### config.mk
export PLATFORM = asap7
export DESIGN_NAME = seq_pattern_tx
export DESIGN_NICKNAME = d
export VERILOG_FILES = /design/src/rtl/seq_tx_pkg.sv /design/src/rtl/seq_down_counter.sv /design/src/rtl/seq_pattern_tx.sv
export SDC_FILE = /design/constraint.sdc
export NUM_CORES = 1
export LEC_CHECK = 0
export BUFFER_PORTS_ARGS = -buffer_cell BUFx2_ASAP7_75t_R
export CAP_MARGIN = 10
export CORE_AREA = 1 1 5.8 6
export CORNER = WC
export CTS_CLUSTER_DIAMETER = 50
export DETAILED_ROUTE_END_ITERATION = 10
export DIE_AREA = 0 0 6.8 7
export GPL_TIMING_DRIVEN = 0
export PLACE_DENSITY = 0.74
export SETUP_SLACK_MARGIN = 2.0
export SLEW_MARGIN = 20
export SYNTH_ARGS = -nofsm -noshare
export SYNTH_HDL_FRONTEND = slang
export SYNTH_SLANG_ARGS = --single-unit
### constraint.sdc
# times in ps, capacitances in fF
create_clock -name i_clk -period 455 [get_ports i_clk]
set_input_delay 68.25 -clock i_clk [delete_from_list [all_inputs] [get_ports i_clk]]
set_output_delay 68.25 -clock i_clk [all_outputs]
set_load 10 [all_outputs]
### src/rtl/seq_tx_pkg.sv
// Shared types and defaults for the serial pattern transmitter.
package seq_tx_pkg;

   typedef enum logic [1:0] {
      StIdle,
      StSend,
      StGap,
      StDone
   } tx_state_e;

   localparam int unsigned DEF_PAT_W   = 4;
   localparam logic [3:0]  DEF_PATTERN = 4'b1101;
   localparam int unsigned DEF_GAP     = 0;
   localparam int unsigned DEF_CNT_W   = 4;
   // Gap counter width covers the 0..15 gap range
   localparam int unsigned GAP_W       = 4;

   // Even-parity bit of a pattern of up to 16 bits (zero-extended)
   function automatic logic fn_even_parity(input logic [15:0] pat);
      return ^pat;
   endfunction

endpackage

### src/rtl/seq_down_counter.sv
// Loadable down-counter with zero flag; decrement stops at zero.
module seq_down_counter #(
   parameter int unsigned W = 4
) (
   input  logic         i_clk,
   input  logic         i_rst,
   input  logic         i_load,
   input  logic [W-1:0] i_load_val,
   input  logic         i_dec,
   output logic [W-1:0] o_cnt,
   output logic         o_zero
);

   logic [W-1:0] r_cnt;

   // Load has priority over decrement; never wraps below zero
   always_ff @(posedge i_clk or negedge i_rst) begin
      if (!i_rst) begin
         r_cnt <= '0;
      end else if (i_load) begin
         r_cnt <= i_load_val;
      end else if (i_dec && (r_cnt != '0)) begin
         r_cnt <= r_cnt - 1'b1;
      end
   end

   assign o_cnt  = r_cnt;
   assign o_zero = (r_cnt == '0);

endmodule

### src/rtl/seq_pattern_tx.sv
// Serial pattern transmitter: shifts PATTERN out MSB-first, repeat_cnt times,
// with GAP idle cycles between copies.
// Optional: define SEQ_PATTERN_TX_PARITY_EN to append an even-parity bit per copy.
module seq_pattern_tx
   import seq_tx_pkg::*;
#(
   parameter int unsigned      PAT_W   = DEF_PAT_W,
   parameter logic [PAT_W-1:0] PATTERN = DEF_PATTERN,
   parameter int unsigned      GAP     = DEF_GAP,
   parameter int unsigned      CNT_W   = DEF_CNT_W
) (
   input  logic             i_clk,
   input  logic             i_rst,
   input  logic             i_start,
   input  logic [CNT_W-1:0] i_repeat_cnt,
   output logic             o_data,
   output logic             o_valid,
   output logic             o_busy,
   output logic             o_done
);

   // Index wide enough to hold PAT_W, which the parity build needs
   localparam int unsigned IDX_W = $clog2(PAT_W + 1);
   localparam logic [GAP_W-1:0] GAP_LOAD = GAP_W'((GAP > 0) ? GAP - 1 : 0);

`ifdef SEQ_PATTERN_TX_PARITY_EN
   // Index runs PAT_W..0; index 0 is the parity cycle
   localparam logic [IDX_W-1:0] IDX_LOAD = IDX_W'(PAT_W);
   localparam logic             PARITY   = fn_even_parity(16'(PATTERN));
`else
   localparam logic [IDX_W-1:0] IDX_LOAD = IDX_W'(PAT_W - 1);
`endif

   tx_state_e r_state;
   tx_state_e w_state_next;

   logic             w_idx_load, w_idx_dec, w_idx_zero;
   logic [IDX_W-1:0] w_idx;
   logic             w_gap_load, w_gap_dec, w_gap_zero;
   logic [GAP_W-1:0] w_gap_cnt;
   logic             w_rem_load, w_rem_dec, w_rem_zero;
   logic [CNT_W-1:0] w_rem_cnt;
   logic             w_bit;
   logic             w_unused_cnt;

   // Gap count value and remaining-count zero flag are not needed for control
   assign w_unused_cnt = ^{w_gap_cnt, w_rem_zero};

   seq_down_counter #(.W(IDX_W)) u_idx_cnt (
      .i_clk      (i_clk),
      .i_rst      (i_rst),
      .i_load     (w_idx_load),
      .i_load_val (IDX_LOAD),
      .i_dec      (w_idx_dec),
      .o_cnt      (w_idx),
      .o_zero     (w_idx_zero)
   );

   seq_down_counter #(.W(GAP_W)) u_gap_cnt (
      .i_clk      (i_clk),
      .i_rst      (i_rst),
      .i_load     (w_gap_load),
      .i_load_val (GAP_LOAD),
      .i_dec      (w_gap_dec),
      .o_cnt      (w_gap_cnt),
      .o_zero     (w_gap_zero)
   );

   seq_down_counter #(.W(CNT_W)) u_rem_cnt (
      .i_clk      (i_clk),
      .i_rst      (i_rst),
      .i_load     (w_rem_load),
      .i_load_val (i_repeat_cnt),
      .i_dec      (w_rem_dec),
      .o_cnt      (w_rem_cnt),
      .o_zero     (w_rem_zero)
   );

   // State register
   always_ff @(posedge i_clk or negedge i_rst) begin
      if (!i_rst) begin
         r_state <= StIdle;
      end else begin
         r_state <= w_state_next;
      end
   end

   // Next-state and counter control
   always_comb begin
      w_state_next = r_state;
      w_idx_load   = 1'b0;
      w_idx_dec    = 1'b0;
      w_gap_load   = 1'b0;
      w_gap_dec    = 1'b0;
      w_rem_load   = 1'b0;
      w_rem_dec    = 1'b0;
      case (r_state)
         StIdle: begin
            if (i_start) begin
               if (i_repeat_cnt != '0) begin
                  w_state_next = StSend;
                  w_idx_load   = 1'b1;
                  w_rem_load   = 1'b1;
               end else begin
                  w_state_next = StDone;
               end
            end
         end
         StSend: begin
            if (w_idx_zero) begin
               w_rem_dec = 1'b1;
               // rem==1 now means zero after this decrement: last copy
               if (w_rem_cnt == CNT_W'(1)) begin
                  w_state_next = StDone;
               end else if (GAP > 0) begin
                  w_state_next = StGap;
                  w_gap_load   = 1'b1;
               end else begin
                  w_idx_load = 1'b1;
               end
            end else begin
               w_idx_dec = 1'b1;
            end
         end
         StGap: begin
            if (w_gap_zero) begin
               w_state_next = StSend;
               w_idx_load   = 1'b1;
            end else begin
               w_gap_dec = 1'b1;
            end
         end
         StDone: begin
            w_state_next = StIdle;
         end
         default: begin
            w_state_next = StIdle;
         end
      endcase
   end

   // Current serial bit selected from the pattern by index
`ifdef SEQ_PATTERN_TX_PARITY_EN
   always_comb begin
      if (w_idx_zero) begin
         w_bit = PARITY;
      end else begin
         w_bit = |(PATTERN & (PAT_W'(1) << (w_idx - 1'b1)));
      end
   end
`else
   always_comb begin
      w_bit = |(PATTERN & (PAT_W'(1) << w_idx));
   end
`endif

   // Moore outputs decoded from state; data forced low when not valid
   always_comb begin
      o_data  = 1'b0;
      o_valid = 1'b0;
      o_busy  = 1'b0;
      o_done  = 1'b0;
      case (r_state)
         StSend: begin
            o_data  = w_bit;
            o_valid = 1'b1;
            o_busy  = 1'b1;
         end
         StGap: begin
            o_busy = 1'b1;
         end
         StDone: begin
            o_done = 1'b1;
         end
         default: begin
         end
      endcase
   end

endmodule

=== Word-level counts from Yosys, hierarchy flattened ===
Cells that the tools add are included.

* Add/sub/neg operators: 3
* Equal/unequal tests: 8
* Shifts and indexed selects: 1
* Muxes and demuxes: 27
* Reduce and logical (&&, ||, !) cells: 15

{| class="wikitable"
|+ Operators with widths
! cell !! count
|-
| $mux W1 || 16
|-
| $reduce_bool A4 Y1 || 3
|-
| $mux W2 || 5
|-
| $mux W4 || 2
|-
| $pmux W2 S4 || 1
|-
| $sub A4 B1 Y4 const B || 2
|-
| $mux W3 || 2
|-
| $eq A2 B2 Y1 const B || 2
|-
| $eq A4 B1 Y1 const B || 1
|-
| $logic_not A4 Y1 || 1
|-
| $ne A2 B1 Y1 const B || 2
|-
| $ne A2 B2 Y1 const B || 2
|-
| $reduce_and A4 Y1 || 1
|-
| $reduce_bool A2 Y1 || 2
|-
| $shl A1 B3 Y4 const A || 1
|-
| $logic_and A1 B1 Y1 || 3
|-
| $logic_not A3 Y1 || 1
|-
| $pmux W1 S3 || 1
|-
| $reduce_bool A3 Y1 || 1
|-
| $reduce_or A3 Y1 || 1
|-
| $sub A3 B1 Y3 const B || 1
|-
| $eq A2 B1 Y1 const B || 1
|-
| $logic_not A2 Y1 || 1
|-
| $reduce_or A2 Y1 || 1
|}

* Register bits: 13
* Input bits: 7

=== Longest topological paths before layout ===
Gate-level depths: netlist of run 1.

* Word-level depth: 6
* Mapped depth: 7
* Mapped depth without buffers: 4

=== By module ===
Synthesis of run 1 repeated with hierarchy kept, for this count alone.

* Cells, all modules: 110
* Area total of the unflattened synthesis: 14.113 um2

{| class="wikitable"
|+ By module, submodules not included
! module !! instances !! cells an instance !! area each (um2) !! sequential area each (um2)
|-
| seq_down_counter (u_gap_cnt ...) || 2 || 29 || 3.951 || 1.516
|-
| seq_pattern_tx || 1 || 32 || 3.601 || 0.758
|-
| seq_down_counter (u_idx_cnt) || 1 || 20 || 2.610 || 1.137
|}

=== Worst setup path after synthesis of run 1 ===
OpenSTA, ideal clock, no wires.

* Kind: reg2out
* From: reg r_state[1]
* To: out o_data
* Data arrival time: 328.7 ps
* Required time: 386.8 ps
* Slack: 58.0 ps
* Stages on the path, launching flop included: 5
* Cell sequence: DFFASRHQNx1 > AND2x2 > BUFx4f > OA211x2 > BUFx2

* Longest elaborated chain between the ends: 2

{| class="wikitable"
|+ RTL lines
! item !! RTL line !! source
|-
| start: declaration || seq_pattern_tx.sv:34 || <nowiki>tx_state_e r_state;</nowiki>
|-
| start signal: assignment || seq_pattern_tx.sv:82 || <nowiki>r_state <= StIdle;</nowiki>
|-
| start signal: assignment || seq_pattern_tx.sv:84 || <nowiki>r_state <= w_state_next;</nowiki>
|-
| $eq A2 B1 Y1 || seq_pattern_tx.sv:163 || <nowiki>case (r_state)</nowiki>
|-
| $mux W1 || seq_pattern_tx.sv:163 ||
|-
| end: declaration || seq_pattern_tx.sv:16 || <nowiki>output logic o_data,</nowiki>
|}

No other way between the ends.

=== Final worst setup path of run 1 ===
* From: reg r_state[0]
* To: out o_data

Same word-level chain as after synthesis.

==> results of run 1 <==
[area by class of cell]
cell class	count	area share, %
multi-input combinational	55	42.2
clock buffer	4	1.95
inverter	8	2.53
tie	13	3.79
tap	36	7.00
timing repair buffer	12	6.42
sequential	13	32.9
buffer	5	3.21
[critical path, cell delays in order, from the launching register on]
cell,delay (ps)
DFFASRHQNx1,93
BUFx6f,31
INVx3,11
AND2x2,45
OA211x2,60
BUFx2,32
BUFx6f,34
[through the flow]
stage	total power, uW	instance area (um2)	std cells	hold WS (ps)	worst slack, ps
finish	157	15.0	146	5.26	17.6
global route	164	15.0	146	2.92	3.98
CTS	160	15.1	147	6.41	3.09
detailed placement	140	14.6	141	84.0	40.3
global placement	139	14.6	141	82.6	40.7
floorplan	127	12.8	95	40.0	58.1
[state kept, by name, indices dropped and copies added (netlist names)]
name,cells
u_gap_cnt.o_cnt,4
u_rem_cnt.o_cnt,4
u_idx_cnt.o_cnt,3
r_state,2
[synth_stat cells]
cell	number	area share (%)
AOI211x1	2	2.9
OR2x2	4	2.9
BUFx2	3	1.8
AND2x4	1	1.2
OAI21x1	2	1.9
AO31x2	1	1.9
BUFx4f	2	1.9
BUFx6f	1	1.2
XOR2x2	1	1.3
AND2x2	6	4.3
OR4x1	1	0.83
AO221x1	1	1.2
AND4x1	1	0.83
NOR2x1	3	2.1
AOI21x1	5	4.8
AND3x2	1	0.83
INVx3	1	0.59
AND3x1	6	4.3
OA211x2	4	3.8
NAND3x1	2	2.6
AND5x2	1	2.4
NAND2x1	4	2.9
AND5x1	1	0.95
INVx1	7	2.5
AO21x1	4	2.9
OA31x2	2	3.6
TIEHIx1	1	0.36
DFFASRHQNx1	13	40
OR3x1	2	1.4
[cell families (layout without fill, tap and decap cells)]
kind of cell | count (synthesis) | after routing | share of synthesized area, %
xor+xnor | 1 | 1 | 1.31
simple gates | 33 | 33 | 27.4
buf+inv | 14 | 29 | 7.96
other cells | 1 | 13 | 0.356
compound gates | 21 | 21 | 22.8
flops | 13 | 13 | 40.1
[final timing paths]
| kind | cells past startpoint | slack [ps] | to |
|---|---|---|---|
| min in group i_clk | 2 | 36 | u_rem_cnt.o_cnt[3]$_DFFE_PN0P_ |
| max reg2reg | 7 | 82 | u_idx_cnt.o_cnt[2]$_DFFE_PN0P_ |
| min | 1 | 5 | u_rem_cnt.o_cnt[1]$_DFFE_PN0P_ |
| min reg2reg | 1 | 86 | u_gap_cnt.o_cnt[3]$_DFFE_PN0P_ |
| max in group asynchronous | 1 | 421 | u_gap_cnt.o_cnt[1]$_DFFE_PN0P_ |
| max | 6 | 18 | o_data |
[metal layers]
| layer | up-vias | routed length (um) |
|---|---|---|
| M1 | 327 | - |
| M2 | 463 | 72 |
| M3 | 23 | 101 |
| M4 | 13 | 5 |
| M5 | 0 | 10 |
| M6 | 0 | 0 |
| M7 | - | 0 |
[what timing repair did]
item / 4_1_cts / 5_1_grt
setup buffers: 2 / 0
endpoints found under the setup margin: 1 / 2
gates resized for setup: 3 / 1
hold endpoints to repair: 0 / 0
[power by group through the flow]
stage	Combinational, uW	Sequential, uW	Clock [uW]
floorplan	84.9	42.3	0
global placement	95.3	43.5	0
detailed placement	96.1	43.7	0
CTS	103	41.4	15.8
global route	105	42.1	17.1
finish	100	41.5	15.5
==> impl_metrics.json, run 1 <==
{
  "fin_setup_tns_ps": 0,
  "io_buffer_count": 10,
  "timing.final.crit_share_pct": 96.1,
  "grt_pass1_wl_um": 349,
  "coreArea_um2": 23.1,
  "startpoint": "r_state[0]$_DFFE_PN0P_",
  "finalCriticalPeriod_ps": 437,
  "dr.pass1.iters": 3,
  "nFillCells": 134,
  "clock_latency_ps": 61,
  "insertedDiodeCount": 0,
  "cts_buffers": 3,
  "relSlewSlack_pct": 69.1,
  "finalClockSkew_ps": 5.21,
  "p_sw_uw": 72.0,
  "leakage_uw": 0.145,
  "initial_core_util_pct": 53.2,
  "grtUsagem4_pct": 1.76,
  "dp_hpwl_um": 146,
  "hold_buffers": 0,
  "hold_class": "primary input to async pin",
  "grt.busiest_layer": "M2",
  "hold_violations": 0,
  "grt_pass1_vias": 851,
  "ant_nets": 0,
  "yosys_warnings": 1,
  "syn_to_final_growth_pct": 22.1,
  "p_int_uw": 85.1,
  "first_iter_violations": 56,
  "worst_pin_slew_ps": 99.0,
  "tritoncts": "built",
  "status": "finished clean",
  "ir_drop_v": 0.00578,
  "clkSinkCount": 13,
  "layout-drive-gt1-share_pct": 39.1,
  "drv_slew": 0,
  "rsz0062_at_grt": "no",
  "synth_area_um2": 12.3,
  "cts_root_buf": "BUFx2",
  "synth.yosys.seq_area_share_pct": 40.1,
  "clkTransAtPathRegs_ps": 38,
  "rows": 18,
  "synthCells": 83,
  "final_cell_mix": "BUFx2, DFFASRHQNx1, TIEHIx1",
  "fmax_ghz": 2.29,
  "powerDensity_mw_per_mm2": 10500,
  "pwr-share-clk_pct": 9.8,
  "comb_power_share_pct": 63.8,
  "criticalPathCategory": "flip-flop to output port",
  "worstPathArrival_ps": 369,
  "track_usage_pct": 5.84,
  "final_common_cell": "BUFx2",
  "p_sw_share_pct": 45.8,
  "endpoint_kind": "output port",
  "crit_required_ps": 387,
  "fin_util_pct": 64.9,
  "num_io_pins": 11,
  "r2r_start": "r_state[0]$_DFFE_PN0P_",
  "vias": 826,
  "cts_buffer_depth": 2,
  "setup_viol": 0,
  "avgSynthCellArea_um2": 0.148,
  "via_per_inst": 5.66,
  "fin_nets": 118,
  "place.gp.congestion": 0.490,
  "pwr-share-seq_pct": 26.4,
  "htreeDepth": 1,
  "drt-total-wl_um": 190,
  "synth.distinct_cells": 29,
  "cap_violations": 0,
  "grt-ovfl-total": 0,
  "die_w_um": 6.80,
  "start_kind": "flip-flop",
  "multi_input_area_um2": 6.33,
  "wire_per_inst_um": 1.30,
  "grtUsagem2_pct": 12.1,
  "cp_max_fo": 8,
  "grt_max_degree": 14,
  "design.die.area_um2": 47.6,
  "dieHeight_um": 7,
  "ys_ff_latch": 13,
  "seq_area_um2": 4.93,
  "remaining_drc_errors": 0,
  "gr-usage-m3_pct": 11.8
}
Note: power is estimated with default switching activity, not from simulation.
==> run 2, diff against run 1 <==
==> constraint.sdc (replaced) <==
# times in ps, capacitances in fF
create_clock -name i_clk -period 455 [get_ports i_clk]
set_input_delay 91 -clock i_clk [delete_from_list [all_inputs] [get_ports i_clk]]
set_output_delay 91 -clock i_clk [all_outputs]
set_load 10 [all_outputs]
==> impl_metrics.json, run 2 (synthesis gave the netlist of run 1 again) <==
{
  "status": "finished clean",
  "final_cell_mix": "BUFx2, DFFASRHQNx1, TIEHIx1",
  "hold_class": "primary input to async pin",
  "timing.final.crit_share_pct": 96.3,
  "drt-m2-wl_um": 71,
  "hold_ws_ps": 28.8,
  "pwr-share-seq_pct": 25.5,
  "worst_pin_slew_ps": 96.1,
  "cts_buffer_depth": 2,
  "setup_viol": 0,
  "nFillCells": 132,
  "crit_required_ps": 364,
  "drt-total-wl_um": 194,
  "rows": 18,
  "vias": 847,
  "powerDensity_mw_per_mm2": 10700,
  "insertedDiodeCount": 0,
  "remaining_drc_errors": 0,
  "p_sw_uw": 73.5,
  "first_iter_violations": 42,
  "hold_violations": 0,
  "place.gp.congestion": 0.490,
  "grt_max_degree": 14,
  "clock_latency_ps": 61,
  "leakage_uw": 0.152,
  "io_buffer_count": 10,
  "finalNonFillerCells": 148,
  "hold_buffers": 0,
  "start_kind": "flip-flop",
  "fin_nets": 120,
  "finalCriticalPeriod_ps": 438,
  "relSlewSlack_pct": 70.0,
  "cap_violations": 0,
  "drv_slew": 0,
  "criticalPathCategory": "flip-flop to output port",
  "worstPathArrival_ps": 347,
  "startpoint": "r_state[1]$_DFFE_PN0P_",
  "fin_util_pct": 66.3,
  "p_int_uw": 89.5,
  "grt-ovfl-total": 0,
  "tritoncts": "built",
  "final_common_cell": "BUFx2",
  "initial_core_util_pct": 53.2,
  "multi_input_area_um2": 6.44,
  "rsz0062_at_grt": "no",
  "ir_drop_v": 0.00592,
  "syn_to_final_growth_pct": 24.7,
  "dp_hpwl_um": 146,
  "wire_per_inst_um": 1.31,
  "rr_worst_depth": 5,
  "comb_power_share_pct": 65.1,
  "ff2ff_setup_slack_ps": 85,
  "seq_area_um2": 4.93,
  "dr.pass1.iters": 2,
  "coreArea_um2": 23.1,
  "power_uw": 163,
  "clkTransAtPathRegs_ps": 37,
  "r2r-end": "u_idx_cnt.o_cnt[1]$_DFFE_PN0P_",
  "grt_pass1_wl_um": 349,
  "dieHeight_um": 7,
  "place_inst": 141,
  "fmax_ghz": 2.28,
  "cp_max_fo": 7,
  "cts_root_buf": "BUFx2",
  "grt_pass1_vias": 847,
  "die_w_um": 6.80,
  "num_io_pins": 11,
  "via_per_inst": 5.72,
  "cts_buffers": 3,
  "p_sw_share_pct": 45.0,
  "layout-drive-gt1-share_pct": 40.2,
  "track_usage_pct": 5.86,
  "pwr-share-clk_pct": 9.4,
  "htreeDepth": 1,
  "fin_setup_tns_ps": 0,
  "design.die.area_um2": 47.6,
  "ant_nets": 0,
  "wl_m4_um": 8,
  "clkSinkCount": 13,
  "r2r_start": "r_state[1]$_DFFE_PN0P_",
  "top_layer": "M5",
  "finalClockSkew_ps": 5.08,
  "dr_wl_m3_um": 103,
  "endpoint_kind": "output port"
}
==> run 2: cell types whose count changed in the layout (fill, tap and decap cells not counted) <==
cell    change
BUFx3       +1
BUFx4f      +1
AND2x4      +2
AND2x2      -2
==> run 2: timing repair <==
action	4_1_cts	5_1_grt
setup buffers	2	2
pin swaps	0	0
resized for setup	7	1
setup endpoints to repair	2	2
==> run 2: layer usage <==
layer  track usage [%]  up-vias
M7                   0        -
M6                   0        0
M5                2.93        0
M4                1.76       14
M3                11.8       29
M2                12.2      473
M1                   -      331
==> run 2: how the worst max path moves through the flow <==
stage | endpoint | slack [ps]
floorplan | o_data | 35
global placement | o_data | 18
detailed placement | o_data | 18
CTS | o_busy | 7
global route | o_busy | 3
finish | o_busy | 17
==> run 2: power by group through the flow <==
| stage | Clock, uW | Combinational [uW] | Sequential (uW) |
|---|---|---|---|
| finish | 15.3 | 106 | 41.6 |
| global route | 17.1 | 110 | 42.3 |
| floorplan | 0 | 84.9 | 42.3 |
| detailed placement | 0 | 96.1 | 43.7 |
| global placement | 0 | 95.3 | 43.5 |
| CTS | 15.8 | 103 | 41.6 |
==> run 2: metrics by stage <==
stage / setup slack (ps) / area (um2)
2_1_floorplan: 35.3 / 12.8
3_3_place_gp: 17.9 / 14.6
3_5_place_dp: 17.5 / 14.6
4_1_cts: 6.52 / 15.1
5_1_grt: 3.25 / 15.3
6_report: 16.9 / 15.3
==> run 2: final cells by class <==
type	count	share of cell area, %
repair buffers	14	7.62
clock buffers	4	1.90
plain buffers	5	3.14
well taps	36	6.86
multi-input cells	55	42.1
flip-flops and latches	13	32.2
inverters	8	2.48
tie cells	13	3.71
==> run 2: worst max-delay path, cell delays in order, from the launching register on <==
cell and delay (ps):
DFFASRHQNx1 103, BUFx2 53, INVx1 25, AND2x4 36
OR2x2 29, BUFx4f 39
==> run 3, diff against run 2 <==
- CORE_AREA: 1 1 5.8 6 -> 1 1 6.1 6.3
- CTS_CLUSTER_DIAMETER: 50 -> not set
- DIE_AREA: 0 0 6.8 7 -> 0 0 7.1 7.3
- SYNTH_HIERARCHICAL: not set -> 1
- SYNTH_MINIMUM_KEEP_SIZE: not set -> 0
==> impl_metrics.json, run 3 <==
{
  "status": "finished clean",
  "final_common_cell": "INVx1",
  "dp_worst_setup_slack_ps": -2.30,
  "initial_core_util_pct": 54.8,
  "hold_violations": 0,
  "ff2ff_setup_slack_ps": 11,
  "grt_max_degree": 14,
  "avgSynthCellArea_um2": 0.128,
  "grt_pass1_vias": 921,
  "drv_slew": 0,
  "coreArea_um2": 25.8,
  "dieHeight_um": 7.30,
  "timing.final.crit_share_pct": 97.6,
  "dr.pass1.iters": 4,
  "cts_buffer_depth": 2,
  "drt-total-wl_um": 215,
  "num_io_pins": 11,
  "wire_per_inst_um": 1.13,
  "design.die.area_um2": 51.8,
  "leakage_uw": 0.169,
  "cap_violations": 0,
  "die_w_um": 7.10,
  "dp_hpwl_um": 162,
  "finalCriticalPeriod_ps": 444,
  "nFillCells": 143,
  "design_area_um2": 17.8,
  "synth_area_um2": 14.1,
  "layout-drive-gt1-share_pct": 36.2,
  "hold_buffers": 0,
  "synth_top_area_share_pct": 34.9,
  "worst_pin_slew_ps": 88.2,
  "place.gp.congestion": 0.519,
  "endpoint_kind": "flip-flop",
  "setup_viol": 0,
  "criticalPathCategory": "flip-flop to flip-flop",
  "remaining_drc_errors": 0,
  "start_kind": "flip-flop",
  "via_per_inst": 5.23,
  "yosys_warnings": 35,
  "cts_root_buf": "BUFx2",
  "ir_drop_v": 0.00761,
  "yosysTopAreaCell": "DFFASRHQNx1",
  "synth.yosys.seq_area_share_pct": 34.9,
  "tritoncts": "built",
  "synth.area.top_cells": "DFFASRHQNx1, OA31x2, INVx1",
  "cts_buffers": 3,
  "clkTransAtPathRegs_ps": 36,
  "placed_area_um2": 16.9,
  "final_cell_mix": "INVx1, BUFx2, TIEHIx1",
  "synthArstFlopShare_pct": 100,
  "clkSinkCount": 13,
  "rows": 19,
  "finalClockSkew_ps": 4.74,
  "synth.top_cells.by_count": "INVx1, DFFASRHQNx1, AO21x1",
  "cp_max_fo": 6,
  "htreeDepth": 1,
  "ys_ff_latch": 13,
  "synthCells": 110,
  "grt_pass1_wl_um": 363,
  "fmax_ghz": 2.25,
  "insertedDiodeCount": 0,
  "crit_required_ps": 492,
  "hold_class": "primary input to async pin",
  "grt-ovfl-total": 0,
  "worstPathArrival_ps": 481,
  "vias": 994,
  "relSlewSlack_pct": 72.4,
  "synth.distinct_cells": 33,
  "synth_flop_cell": "DFFASRHQNx1",
  "clock_latency_ps": 60,
  "fin_nets": 160,
  "timing.final.ws_setup_ps": 11.0,
  "rsz0062_at_grt": "no",
  "syn_to_final_growth_pct": 26.3,
  "io_buffer_count": 10,
  "synth_most_common_cell": "INVx1",
  "ant_nets": 0,
  "first_iter_violations": 20,
  "powerDensity_mw_per_mm2": 10400,
  "track_usage_pct": 5.53
}
-- run 3: changes by cell type in the layout (fill, tap and decap cells not counted), moves of 4 or more --
cell	delta
INVx1	+12
TIELOx1	+12
AOI21x1	-5
AO21x1	+4
BUFx6f	+4
INVx2	+4
-- run 3: where the power goes --
part | switching [uW] | total (uW) | internal, uW | leakage (uW)
Clock | 8.04 | 15.0 | 6.93 | 0.00377
Combinational | 62.9 | 124 | 60.8 | 0.135
Sequential | 9.77 | 47.1 | 37.3 | 0.0301
-- run 3: metrics by stage --
stage	TNS [ps]	util, %	cells	power [uW]	hold WS (ps)
after floorplan	0	-	132	150	62.8
after CTS	0	67.3	185	181	30.0
after global routing	0	69.2	190	193	28.8
final	0	69.2	190	186	30.5
after global placement	-2.48	65.6	180	162	106
after detailed placement	-2.30	65.6	180	162	107
-- run 3: repair_timing --
item                                    in CTS  in global routing
setup buffers                                1                  5
endpoints found under the setup margin       1                  3
gates resized for setup                      2                  2
pin swaps                                    0                  0
hold endpoints to repair                     0                  0
-- run 3: metal layers --
metal,wire (um),share of wire [%],global-route usage (%),vias up
M1,-,-,-,427
M2,95,44,12.9,524
M3,101,47,10.1,37
M4,14,6.5,2.19,6
M5,4,1.9,2.05,0
M6,0,0,0,0
M7,0,0,0,-
-- run 3: cell families after synthesis --
group / share of synthesized area (%)
DFF: 34.9
other: 1.55
buffers and inverters: 14.9
AOI/OAI and AO/OA: 28.6
and+or+nand+nor: 20.0
-- run 3: final cells by class --
| cell class | instances | area (um2) | area share (%) |
|---|---|---|---|
| Multi-Input combinational cell | 59 | 6.87 | 38.5 |
| Sequential cell | 13 | 4.93 | 27.6 |
| Timing Repair Buffer | 16 | 1.36 | 7.60 |
| Inverter | 26 | 1.30 | 7.28 |
| Tie cell | 27 | 1.18 | 6.62 |
| Tap cell | 38 | 1.11 | 6.21 |
| Buffer | 7 | 0.802 | 4.50 |
| Clock buffer | 4 | 0.292 | 1.64 |
-- run 3: final timing paths --
check | start | endpoint | cells past startpoint
min reg2reg | u_rem_cnt/o_cnt[3]$_DFFE_PN0P_ | u_rem_cnt/o_cnt[3]$_DFFE_PN0P_ | 2
min | i_rst | u_idx_cnt/o_cnt[1]$_DFFE_PN0P_ | 1
max in group asynchronous | i_rst | u_gap_cnt/o_cnt[3]$_DFFE_PN0P_ | 1
max | u_idx_cnt/o_cnt[0]$_DFFE_PN0P_ | u_idx_cnt/o_cnt[1]$_DFFE_PN0P_ | 8
max reg2reg | u_idx_cnt/o_cnt[0]$_DFFE_PN0P_ | u_idx_cnt/o_cnt[1]$_DFFE_PN0P_ | 8
min in group i_clk | i_repeat_cnt[3] | u_rem_cnt/o_cnt[3]$_DFFE_PN0P_ | 2
-- run 3: critical path, stage by stage, from the launching register on --
cell and delay [ps]:
DFFASRHQNx1 124, AND3x1 42, INVx1 16, OR3x2 36, INVx4 16, AO221x2 65
INVx2 26, AND5x1 62, AO221x2 33
